File: src/rtl/peak_interval_timer_if.sv
// Interval delivery bus between the peak interval timer and the BPM calculator.
// Ports: interval (CNT_W), interval_valid, interval_ready; master = timer side.
interface peak_interval_timer_if #(
    parameter int CNT_W = 8
);
    logic [CNT_W-1:0] interval;
    logic             interval_valid;
    logic             interval_ready;

    modport master (
        output interval,
        output interval_valid,
        input  interval_ready
    );

    modport slave (
        input  interval,
        input  interval_valid,
        output interval_ready
    );
endinterface

File: src/rtl/peak_interval_timer.sv
// Peak-to-peak interval timer: counts ticks between accepted peaks, rejects
// peaks in the refractory window, abandons intervals at timeout and hands
// each interval to the BPM calculator over a valid/ready handshake.
// Ports: clk, rst (async, active high), en, tick, peak_detected, continuous,
//        bus (interval/interval_valid/interval_ready), rejected, timeout,
//        overrun (one-cycle registered pulses).
module peak_interval_timer #(
    parameter int CNT_W        = 8,
    parameter int MIN_INTERVAL = 8,
    parameter int MAX_INTERVAL = 75
) (
    input  logic                         clk,
    input  logic                         rst,
    input  logic                         en,
    input  logic                         tick,
    input  logic                         peak_detected,
    input  logic                         continuous,
    peak_interval_timer_if.master        bus,
    output logic                         rejected,
    output logic                         timeout,
    output logic                         overrun
);

    localparam logic [1:0] S_IDLE  = 2'd0;
    localparam logic [1:0] S_COUNT = 2'd1;
    localparam logic [1:0] S_HOLD  = 2'd2;

    localparam logic [CNT_W-1:0] MIN_C = CNT_W'(MIN_INTERVAL);
    localparam logic [CNT_W-1:0] MAX_C = CNT_W'(MAX_INTERVAL);

    logic [1:0]       state_q, state_d;
    logic [CNT_W-1:0] cnt_q, cnt_d;
    logic [CNT_W-1:0] interval_q, interval_d;
    logic             valid_q, valid_d;
    logic             rejected_q, rejected_d;
    logic             timeout_q, timeout_d;
    logic             overrun_q, overrun_d;

    logic xfer;

    assign xfer = valid_q & bus.interval_ready;

    always_comb begin
        state_d    = state_q;
        cnt_d      = cnt_q;
        interval_d = interval_q;
        valid_d    = valid_q;
        rejected_d = 1'b0;
        timeout_d  = 1'b0;
        overrun_d  = 1'b0;

        if (!en) begin
            state_d = S_IDLE;
            cnt_d   = '0;
            valid_d = 1'b0;
        end else begin
            // A capture below re-raises valid in the same cycle.
            if (xfer) begin
                valid_d = 1'b0;
            end

            case (state_q)
                S_IDLE: begin
                    if (peak_detected) begin
                        state_d = S_COUNT;
                        cnt_d   = '0;
                    end
                end

                S_COUNT: begin
                    if (peak_detected && cnt_q >= MIN_C) begin
                        // Peak wins over a same-cycle tick.
                        interval_d = cnt_q;
                        valid_d    = 1'b1;
                        overrun_d  = valid_q & ~bus.interval_ready;
                        if (continuous) begin
                            cnt_d = '0;
                        end else begin
                            state_d = S_HOLD;
                        end
                    end else begin
                        if (peak_detected) begin
                            rejected_d = 1'b1;
                        end
                        if (tick) begin
                            if (cnt_q == MAX_C) begin
                                timeout_d = 1'b1;
                                state_d   = S_IDLE;
                                cnt_d     = '0;
                            end else begin
                                cnt_d = cnt_q + CNT_W'(1);
                            end
                        end
                    end
                end

                S_HOLD: begin
                    if (xfer) begin
                        state_d = S_IDLE;
                    end
                end

                default: begin
                    state_d = S_IDLE;
                    cnt_d   = '0;
                end
            endcase
        end
    end

    always_ff @(posedge clk or posedge rst) begin
        if (rst) begin
            state_q    <= S_IDLE;
            cnt_q      <= '0;
            interval_q <= '0;
            valid_q    <= 1'b0;
            rejected_q <= 1'b0;
            timeout_q  <= 1'b0;
            overrun_q  <= 1'b0;
        end else begin
            state_q    <= state_d;
            cnt_q      <= cnt_d;
            interval_q <= interval_d;
            valid_q    <= valid_d;
            rejected_q <= rejected_d;
            timeout_q  <= timeout_d;
            overrun_q  <= overrun_d;
        end
    end

    assign bus.interval       = interval_q;
    assign bus.interval_valid = valid_q;
    assign rejected           = rejected_q;
    assign timeout            = timeout_q;
    assign overrun            = overrun_q;

endmodule

File: src/flat_wrapper.sv
// flat-port wrapper written by rule: the top's interface ports become plain ports
module peak_interval_timer_flat 
#(
    parameter int CNT_W        = 8,
    parameter int MIN_INTERVAL = 8,
    parameter int MAX_INTERVAL = 75
)
  (clk, rst, en, tick, peak_detected, continuous, rejected, timeout, overrun, bus_interval, bus_interval_valid, bus_interval_ready);
  peak_interval_timer_if #(.CNT_W(CNT_W)) bus_i ();
  input  logic clk;
  input  logic rst;
  input  logic en;
  input  logic tick;
  input  logic peak_detected;
  input  logic continuous;
  output logic rejected;
  output logic timeout;
  output logic overrun;
  output wire logic [$bits(bus_i.interval)-1:0] bus_interval;
  output wire logic [$bits(bus_i.interval_valid)-1:0] bus_interval_valid;
  input wire logic [$bits(bus_i.interval_ready)-1:0] bus_interval_ready;
  assign bus_interval = bus_i.interval;
  assign bus_interval_valid = bus_i.interval_valid;
  assign bus_i.interval_ready = bus_interval_ready;
  peak_interval_timer #(.CNT_W(CNT_W), .MIN_INTERVAL(MIN_INTERVAL), .MAX_INTERVAL(MAX_INTERVAL)) u_core (.clk(clk), .rst(rst), .en(en), .tick(tick), .peak_detected(peak_detected), .continuous(continuous), .bus(bus_i), .rejected(rejected), .timeout(timeout), .overrun(overrun));
endmodule
File: config.mk
export PLATFORM = asap7
export DESIGN_NAME = peak_interval_timer_flat
export DESIGN_NICKNAME = d
export VERILOG_FILES = /design/src/rtl/peak_interval_timer_if.sv /design/src/rtl/peak_interval_timer.sv /design/src/flat_wrapper.sv
export SDC_FILE = /design/constraint.sdc
export NUM_CORES = 1
export LEC_CHECK = 0
export CORE_MARGIN = 2.5
export CORE_UTILIZATION = 61
export CORNER = TC
export CTS_CLUSTER_SIZE = 20
export DETAILED_ROUTE_END_ITERATION = 16
export DONT_BUFFER_PORTS = 1
export PLACE_DENSITY = 0.89
export SLEW_MARGIN = 20
export SYNTH_ARGS = -nofsm -noshare
export SYNTH_HDL_FRONTEND = slang
export SYNTH_SLANG_ARGS = --single-unit
File: constraint.sdc
# times in ps, capacitances in fF
create_clock -name clk -period 370 [get_ports clk]
set_clock_uncertainty 15 [all_clocks]
set_input_delay 37 -clock clk [delete_from_list [all_inputs] [get_ports clk]]
set_output_delay 37 -clock clk [all_outputs]
set_load 10 [all_outputs]
==> results.yml, run 1 <==
cells_and_area:
  syn2layout_area_growth_pct: 16.1
  nets: 170
  layout.cells.non_filler: 200
  nFillCells: 135
  diodes: 0
  drive_gt1_share_pct: 25.3
clock_network:
  h-tree-depth: 1
  cts_made_buffers: 3
  path_clk_slew_ps: 36
  cts.sinks: 22
  cts_resized: 0
  cts_tree: "done"
  hold_buffers: 12
  clock_latency_ps: 47
  cts_setup_buffers: 0
  root_buffer: "BUFx2"
  cts_buffer_depth: 2
route:
  finalWirelength_um: 317
  wl_m2_um: 113
  wl_m3_um: 152
  via_per_inst: 6.01
  wl_m4_um: 30
  first_pass_iters: 2
  vias: 1201
  drc: 0
  ant_nets: 0
  avgRoutedWirePerCell_um: 1.59
  drt_iter0_drc: 38
grt:
  grt_pass1_wl_um: 508
  m3_usage_pct: 6.93
  first_global_vias: 1115
  grt_max_degree: 23
  gr-usage-m4_pct: 1.03
  busiest_layer: "M2"
  grtUsagem2_pct: 7.59
  grt_overflow: 0
  grtUsageTotal_pct: 3.56
synth:
  synth.top_cells.by_count: "INVx1 (26), DFFASRHQNx1 (22), AO21x1 (12), NAND2x1 (12), OA21x2 (11)"
  netlist_instances: 128
  synth-main-ff-cell: "DFFASRHQNx1"
  syn_avg_cell_area_um2: 0.138
  yosysMostFrequentCell: "INVx1"
  synthArstFlopShare_pct: 100
  synth.distinct_cells: 25
  synth_top_cell_by_area: "DFFASRHQNx1"
  ys_seq_area_share_pct: 47.2
  netlist_top_cells_area: "DFFASRHQNx1 (47%), INVx1 (6.4%), OA21x2 (6.3%), AO21x1 (5.9%), NAND2x1 (5.9%)"
  ys_warn_count: 1
  synth_area_um2: 17.7
  ys_ff_latch: 22
  synth_top_area_share_pct: 47.2
pwr:
  p_sw_share_pct: 32.3
  ir_drop_mv: 2.43
  p_per_area_nw_per_um2: 4530
  p_clk_share_pct: 40.1
  p_leak_nw: 14.5
  internal-power_uw: 62.9
  switching_power_uw: 30.1
  seq_power_share_pct: 44.2
  p_comb_share_pct: 15.7
sta:
  tightest_slew_ps: 180
  finalCritPeriodShare_pct: 90.0
  fin_crit_ps: 333
  fmax_mhz: 3000
  slew_viol_final: 0
  setup_violations: 0
  setup_ws_ps: 36.9
  whs_ps: 6.66
  fin_setup_tns_ps: 0
  rsz0062_at_grt: "no"
  slew_headroom_pct: 43.8
  hold_viol: 0
worst_setup_path:
  cp.required_ps: 390
  start_kind: "register"
  worst-setup-path-type: "reg -> reg"
  r2r_cells: 5
  worstPathMaxFanout: 18
  r2r-start: "u_core.cnt_q[6]"
  path_cells: "AND5x2 > NOR2x1 > AND3x1 > AO21x1 > BUFx2"
  crit_cells: 5
  worstSetupEndpointType: "register"
  crit-reg2reg-capture: "u_core.bus.interval_valid"
  critPathSlowestCell: "DFFASRHQNx1"
  reg2reg_slack_ps: 37
  critPathMaxStageDelay_ps: 89
  worstPathArrival_ps: 353
  cp_num_buf_inv: 1
  critical-path-top-delay-family: "simple AND/OR/NAND/NOR gates"
placed_design:
  dp_hpwl_um: 235
  dp_slack_ps: 45.6
  dp_cells: 183
  portBuffers: 0
  gp_congestion: 0.497
die:
  start_util_pct: 64.5
  io_pins: 19
  die-height_um: 10.4
  die-area_um2: 108
  core-area_um2: 27.4
  die_w_um: 10.4
  std_cell_rows: 19
run_status:
  status: "completed"
min_path:
  min_to: "u_core.rejected"
  holdPathStages: 3
  min_path_type: "in -> reg"
  min_from: "peak_detected"
job:
  drv_cap: 0
[cell families (layout without fill, tap and decap cells)]
logic type	count (synthesis)	count (layout)	synth area share (%)
buffers and inverters	31	44	9.89
AO/OA/AOI/OAI	35	35	20.4
flip-flops	22	22	47.2
other	1	22	0.247
AND/OR/NAND/NOR	39	39	22.3
[cell type report]
| class | instances | area, um^2 | area share [%] |
|---|---|---|---|
| flip-flops and latches | 22 | 8.34 | 40.6 |
| repair buffers | 14 | 1.04 | 5.04 |
| tie cells | 22 | 0.962 | 4.69 |
| clock buffers | 4 | 0.394 | 1.92 |
| multi-input cells | 74 | 7.55 | 36.8 |
| inverters | 26 | 1.14 | 5.54 |
| well taps | 38 | 1.11 | 5.40 |
[metrics by stage]
stage	utilization, %	power [mW]	instance area [um^2]
after floorplan	-	0.0554	18.6
after global placement	70.0	0.0548	19.2
after detailed placement	70.0	0.0550	19.2
after CTS	74.6	0.0929	20.5
after global routing	74.9	0.0965	20.5
final	74.9	0.0930	20.5
[metal layers]
| metal | share of wire [%] | vias up |
|---|---|---|
| M1 | - | 466 |
| M4 | 9.5 | 14 |
| M2 | 36 | 647 |
| M3 | 48 | 74 |
| M7 | 0 | - |
| M6 | 0 | 0 |
| M5 | 6.3 | 0 |
[power groups by stage]
stage	Combinational [mW]	Clock, mW	Sequential [mW]
final	0.0146	0.0373	0.0411
after global routing	0.0153	0.0401	0.0410
after CTS	0.0141	0.0378	0.0410
after detailed placement	0.0125	0	0.0425
after global placement	0.0123	0	0.0425
after floorplan	0.0131	0	0.0423
[sequential cells by signal, summed over array words and instances (netlist names)]
name and count:
u_core.rejected 1, u_core.bus.interval_valid 1, u_core.overrun 1, u_core.cnt_q 8, u_core.timeout 1, u_core.bus.interval 8, u_core.state_q 2
[worst max-delay path by stage]
stage	slack, ps	end	from
floorplan	80	u_core.cnt_q[3]	u_core.cnt_q[4]
global placement	53	u_core.bus.interval[7]	u_core.cnt_q[6]
detailed placement	46	u_core.bus.interval[7]	u_core.cnt_q[6]
CTS	39	u_core.bus.interval_valid	u_core.cnt_q[6]
global route	28	u_core.bus.interval_valid	u_core.cnt_q[6]
finish	37	u_core.bus.interval_valid	u_core.cnt_q[6]
[worst min-delay path: stages]
cell and delay, ps:
BUFx2 16, AND2x2 19, BUFx2 17
[layout by cell type (no fill, tap or decap), drive strengths merged, types with 3 or more instances in the layout]
cell type  synthesis  routed
OR2                3       3
NAND2             12      12
TIEHI              1      22
OA21              11      11
INV               26      26
DFFASRHQN         22      22
AND2               4       4
AO32               7       7
OR3                3       3
BUF                5      18
AO21              12      12
NOR2              10      10
Power figures use the tool's default switching activity.
==> inputs of run 2 (changes only) <==
Settings changed: CORE_UTILIZATION 61 to 48, PLACE_DENSITY 0.89 to 0.69.
Clock period 370 ps to 425 ps, I/O delays scaled along.
==> results.yml, run 2 (synthesis results as in run 1) <==
clock_network:
  cts_setup_buffers: 0
  path_clk_slew_ps: 40
  clock_latency_ps: 49
  cts_buffer_depth: 2
  h-tree-depth: 1
  cts_tree: "done"
  cts_resized: 0
  cts_made_buffers: 3
  root_buffer: "BUFx2"
  cts.sinks: 22
sta:
  rsz0062_at_grt: "no"
  fin_crit_ps: 335
  slew_headroom_pct: 43.4
  hold_viol: 2
  fin_setup_tns_ps: 0
  whs_ps: -0.0310
  setup_ws_ps: 90.4
  slew_viol_final: 0
  fmax_mhz: 2990
  tightest_slew_ps: 181
  finalCritPeriodShare_pct: 78.7
  setup_violations: 0
cells_and_area:
  diodes: 0
  most-common-layout-cells: "INVx1 (26), DFFASRHQNx1 (22), TIEHIx1 (22), BUFx2 (15)"
  final_util_pct: 60.0
  syn2layout_area_growth_pct: 15.2
  final_common_cell: "INVx1"
  nFillCells: 177
  nets: 168
  drive_gt1_share_pct: 24.4
grt:
  grt_pass1_wl_um: 523
  grtUsageTotal_pct: 3.23
  grt_overflow: 0
  first_global_vias: 1078
  grt_max_degree: 23
route:
  via_per_inst: 5.96
  finalWirelength_um: 328
  wl_m4_um: 27
  avgRoutedWirePerCell_um: 1.62
  wl_m3_um: 155
  drt_iter0_drc: 21
  ant_nets: 0
  vias: 1204
  drc: 0
  first_pass_iters: 4
  wl_m2_um: 129
worst_setup_path:
  r2r-start: "u_core.cnt_q[6]"
  start_kind: "register"
  cp-startpoint: "u_core.cnt_q[6]"
  worst-setup-path-type: "reg -> reg"
  worstSetupEndpointType: "register"
  worstPathArrival_ps: 353
  cp.required_ps: 443
  worstPathMaxFanout: 18
  r2r_cells: 5
pwr:
  p_leak_nw: 14.0
  internal-power_uw: 47.8
  p_comb_share_pct: 16.3
  p_per_area_nw_per_um2: 3700
  p_clk_share_pct: 36.4
  seq_power_share_pct: 47.3
  switching_power_uw: 27.7
  ir_drop_mv: 1.15
  p_sw_share_pct: 36.7
die:
  start_util_pct: 52.0
  core-area_um2: 34.0
  io_pins: 19
  die-area_um2: 123
  std_cell_rows: 21
  die-height_um: 11.1
  die_w_um: 11.1
run_status:
  status: "finished with violations"
  violations: "hold timing"
job:
  drv_cap: 0
placed_design:
  portBuffers: 0
  dp_slack_ps: 101
  dp_hpwl_um: 251
  gp_congestion: 0.506
min_path:
  min_path_type: "in -> async"
## run 2: changes by cell type in the layout (fill, tap and decap cells not counted)
cell / previous run / this run
BUFx3: 1 / 0
BUFx2: 16 / 15
INVx3: 0 / 1
BUFx8: 1 / 0
## run 2: path summary, 6_finish.rpt
check                                            end  slack [ps]
min                           u_core.bus.interval[4]       -0.03
max                        u_core.bus.interval_valid          90
max reg2reg                u_core.bus.interval_valid          90
min reg2reg                   u_core.bus.interval[3]          63
min in group clk                   u_core.state_q[0]           2
max in group asynchronous          u_core.state_q[1]         362
## run 2: final cells by class
class / count / area (um^2) / area share [%]
multi-input combinational: 74 / 7.55 / 37.1
tie: 22 / 0.962 / 4.72
clock buffer: 3 / 0.219 / 1.07
sequential: 22 / 8.34 / 40.9
inverter: 26 / 1.14 / 5.58
timing repair buffer: 12 / 0.875 / 4.29
clock inverter: 1 / 0.0729 / 0.358
tap: 42 / 1.22 / 6.01
## run 2: power by group through the flow
stage / clock, mW / sequential [mW] / combinational [mW]
after floorplan: 0 / 0.0369 / 0.0114
after global placement: 0 / 0.0370 / 0.0107
after detailed placement: 0 / 0.0370 / 0.0108
after CTS: 0.0284 / 0.0357 / 0.0120
after global routing: 0.0298 / 0.0357 / 0.0130
final: 0.0275 / 0.0357 / 0.0123
## run 2: what timing repair did
item / 4_1_cts / 5_1_grt
hold endpoints to repair: 6 / 1
setup endpoints to repair: 0 / 0
hold buffers: 11 / 1
## run 2: routing by layer
metal / track usage, % / up-vias / share of wire, %
M7: 0 / - / 0
M3: 6.33 / 74 / 47
M1: - / 462 / -
M4: 1.11 / 14 / 8.2
M6: 0 / 0 / 0
M2: 7.22 / 654 / 39
M5: 1.03 / 0 / 4.9
## run 2: critical path, cell delays in order (launching register included)
cell and delay, ps:
DFFASRHQNx1 91, AND5x2 52, NOR2x1 21, AND3x1 86, AO21x1 34, BUFx2 18
## run 2: per-stage QoR
stage,total power [mW],hold WS [ps],cells,instance area [um^2]
2_1_floorplan,0.0483,22.6,149,18.6
5_1_grt,0.0785,0.816,202,20.4
3_3_place_gp,0.0478,23.9,186,19.2
3_5_place_dp,0.0479,23.7,186,19.2
6_report,0.0754,-0.0310,202,20.4
4_1_cts,0.0761,0.590,201,20.3
==> inputs of run 3 (changes only) <==
Settings changed: ABC_AREA set to 1.
Clock period 425 ps to 319 ps, I/O delays scaled along.
==> results.yml, run 3 <==
pwr:
  power_uw: 160
  p_comb_share_pct: 36.8
  seq_power_share_pct: 34.6
  p_clk_share_pct: 28.7
  ir_drop_mv: 1.94
  internal-power_uw: 92.2
  p_sw_share_pct: 42.4
  p_per_area_nw_per_um2: 6750
  switching_power_uw: 67.9
  p_leak_nw: 17.2
synth:
  yosys.area_share.adder_pct: 0
  ys_warn_count: 1
  synth.top_cells.by_count: "INVx1 (28), DFFASRHQNx1 (22), OAI21x1 (20)"
  ys_ff_latch: 22
  synth.distinct_cells: 23
  synth_comb_area_leader: "simple AND/OR/NAND/NOR gates"
  synth_top_area_share_pct: 42.7
  netlist_instances: 145
  synthArstFlopShare_pct: 100
  synth-main-ff-cell: "DFFASRHQNx1"
  yosys.area_share.simple_pct: 26.4
  synth_top_cell_by_area: "DFFASRHQNx1"
  synth-xor-area-share_pct: 4.10
  yosysMostFrequentCell: "INVx1"
  netlist_top_cells_area: "DFFASRHQNx1 (43%), OAI21x1 (12%), NOR2x1 (8.1%), INVx1 (6.3%), AO21x1 (4.5%)"
  ys_seq_area_share_pct: 42.7
  syn_avg_cell_area_um2: 0.135
  synth_area_um2: 19.6
  synth_compound_area_share_pct: 18.2
worst_setup_path:
  reg2reg_slack_ps: 26
  path_cells: "INVx2 > AND3x1 > NAND2x2 > BUFx3 > INVx1 > AND3x1 > BUFx2"
  critical-path-top-delay-family: "simple AND/OR/NAND/NOR gates"
  r2r-start: "u_core.state_q[0]"
  worstPathMaxFanout: 17
  crit_top_cell: "AND3x1"
  critPathSlowestCell: "DFFASRHQNx1"
  cp.required_ps: 342
  worst-setup-path-type: "reg -> reg"
  worstPathArrival_ps: 316
  r2r_cells: 7
  worstSetupEndpointType: "register"
  cp_num_buf_inv: 4
  crit-reg2reg-capture: "u_core.overrun"
  critPathMaxStageDelay_ps: 72
  start_kind: "register"
die:
  start_util_pct: 52.1
  io_pins: 19
  die-height_um: 11.4
  core-area_um2: 37.5
  die_w_um: 11.4
  die-area_um2: 130
  std_cell_rows: 22
clock_network:
  h-tree-depth: 1
  cts_tree: "done"
  clock_latency_ps: 48
  cts_setup_buffers: 0
  cts_buffer_depth: 2
  path_clk_slew_ps: 39
  cts.sinks: 22
  root_buffer: "BUFx2"
  cts_made_buffers: 3
grt:
  grtUsagem2_pct: 8.03
  grt_max_degree: 23
  grt_pass1_wl_um: 602
  busiest_layer: "M2"
  grtUsageTotal_pct: 3.63
  grt_overflow: 0
  m3_usage_pct: 7.50
  gr-usage-m4_pct: 1.21
  first_global_vias: 1252
job:
  drv_cap: 0
min_path:
  min_to: "u_core.cnt_q[1]"
  min_from: "en"
  holdPathStages: 4
  min_path_type: "in -> reg"
route:
  ant_nets: 0
  drc: 0
  drt_iter0_drc: 15
  avgRoutedWirePerCell_um: 1.53
  finalWirelength_um: 359
  vias: 1309
  via_per_inst: 5.59
  first_pass_iters: 2
sta:
  fin_setup_tns_ps: 0
  slew_viol_final: 0
  rsz0062_at_grt: "no"
  whs_ps: 3.36
  fin_crit_ps: 293
  setup_violations: 0
  hold_viol: 0
  setup_ws_ps: 26.0
  finalCritPeriodShare_pct: 91.9
  tightest_slew_ps: 184
  slew_headroom_pct: 42.4
  fmax_mhz: 3410
cells_and_area:
  drive_gt1_share_pct: 21.6
  layout.cells.non_filler: 234
  syn2layout_area_growth_pct: 21.3
  most-common-layout-cells: "INVx1 (28), DFFASRHQNx1 (22), TIEHIx1 (22), OAI21x1 (20), NOR2x1 (18)"
  final_common_cell: "INVx1"
  nets: 198
  diodes: 0
run_status:
  status: "completed"
placed_design:
  dp_slack_ps: 35.0
  portBuffers: 0
  dp_cells: 216
  gp_congestion: 0.489
  dp_hpwl_um: 280
[run 3: final cells by class]
| cell class | instances | area, um^2 |
|---|---|---|
| Inverter | 31 | 1.41 |
| Sequential cell | 22 | 8.34 |
| Multi-Input combinational cell | 88 | 9.52 |
| Clock buffer | 4 | 0.394 |
| Tie cell | 22 | 0.962 |
| Tap cell | 44 | 1.28 |
| Timing Repair Buffer | 23 | 1.81 |
| Fill cell | 214 | 13.8 |
[run 3: worst register-to-register path, stage delays in order (launching register included)]
cell	delay, ps
DFFASRHQNx1	72
INVx2	19
AND3x1	59
NAND2x2	17
BUFx3	35
INVx1	21
AND3x1	26
BUFx2	18
[run 3: kinds of logic after synthesis]
kind of cell,count (synthesis)
xor gates and xnor gates,5
other,1
DFF,22
buffers and inverters,34
and+or+nand+nor,50
AOI/OAI and AO/OA,33
[run 3: what timing repair did]
| item | CTS | global route |
|---|---|---|
| resized for setup | 0 | 0 |
| endpoints found under the hold margin | 30 | 0 |
| setup endpoints to repair | 0 | 0 |
| hold buffers | 14 | 0 |
[run 3: metal layers]
layer,up-vias,wire length [um]
M7,-,0
M3,55,179
M1,521,-
M6,0,0
M2,720,143
M5,0,9
M4,13,26
[run 3: per-stage QoR]
step / instance area (um^2) / util (%)
6_report: 23.7 / 63.2
5_1_grt: 23.7 / 63.2
4_1_cts: 23.7 / 63.2
3_5_place_dp: 22.3 / 59.4
3_3_place_gp: 22.3 / 59.4
2_1_floorplan: 20.5 / -
[run 3: power groups by stage]
stage / clock, mW / combinational [mW] / sequential (mW)
floorplan: 0 / 0.0457 / 0.0583
global placement: 0 / 0.0552 / 0.0571
detailed placement: 0 / 0.0557 / 0.0573
CTS: 0.0462 / 0.0590 / 0.0554
global route: 0.0489 / 0.0615 / 0.0557
finish: 0.0459 / 0.0589 / 0.0554
[run 3: how the worst max path moves through the flow]
stage / startpoint / to / slack [ps] / depth (start not counted)
after detailed placement: u_core.state_q[0] / u_core.cnt_q[7] / 35 / 7
after CTS: u_core.state_q[0] / u_core.overrun / 25 / 7
after global routing: u_core.state_q[0] / u_core.overrun / 15 / 7
after global placement: u_core.state_q[0] / u_core.state_q[0] / 37 / 8
final: u_core.state_q[0] / u_core.overrun / 26 / 7
after floorplan: u_core.cnt_q[4] / u_core.cnt_q[1] / 9 / 7
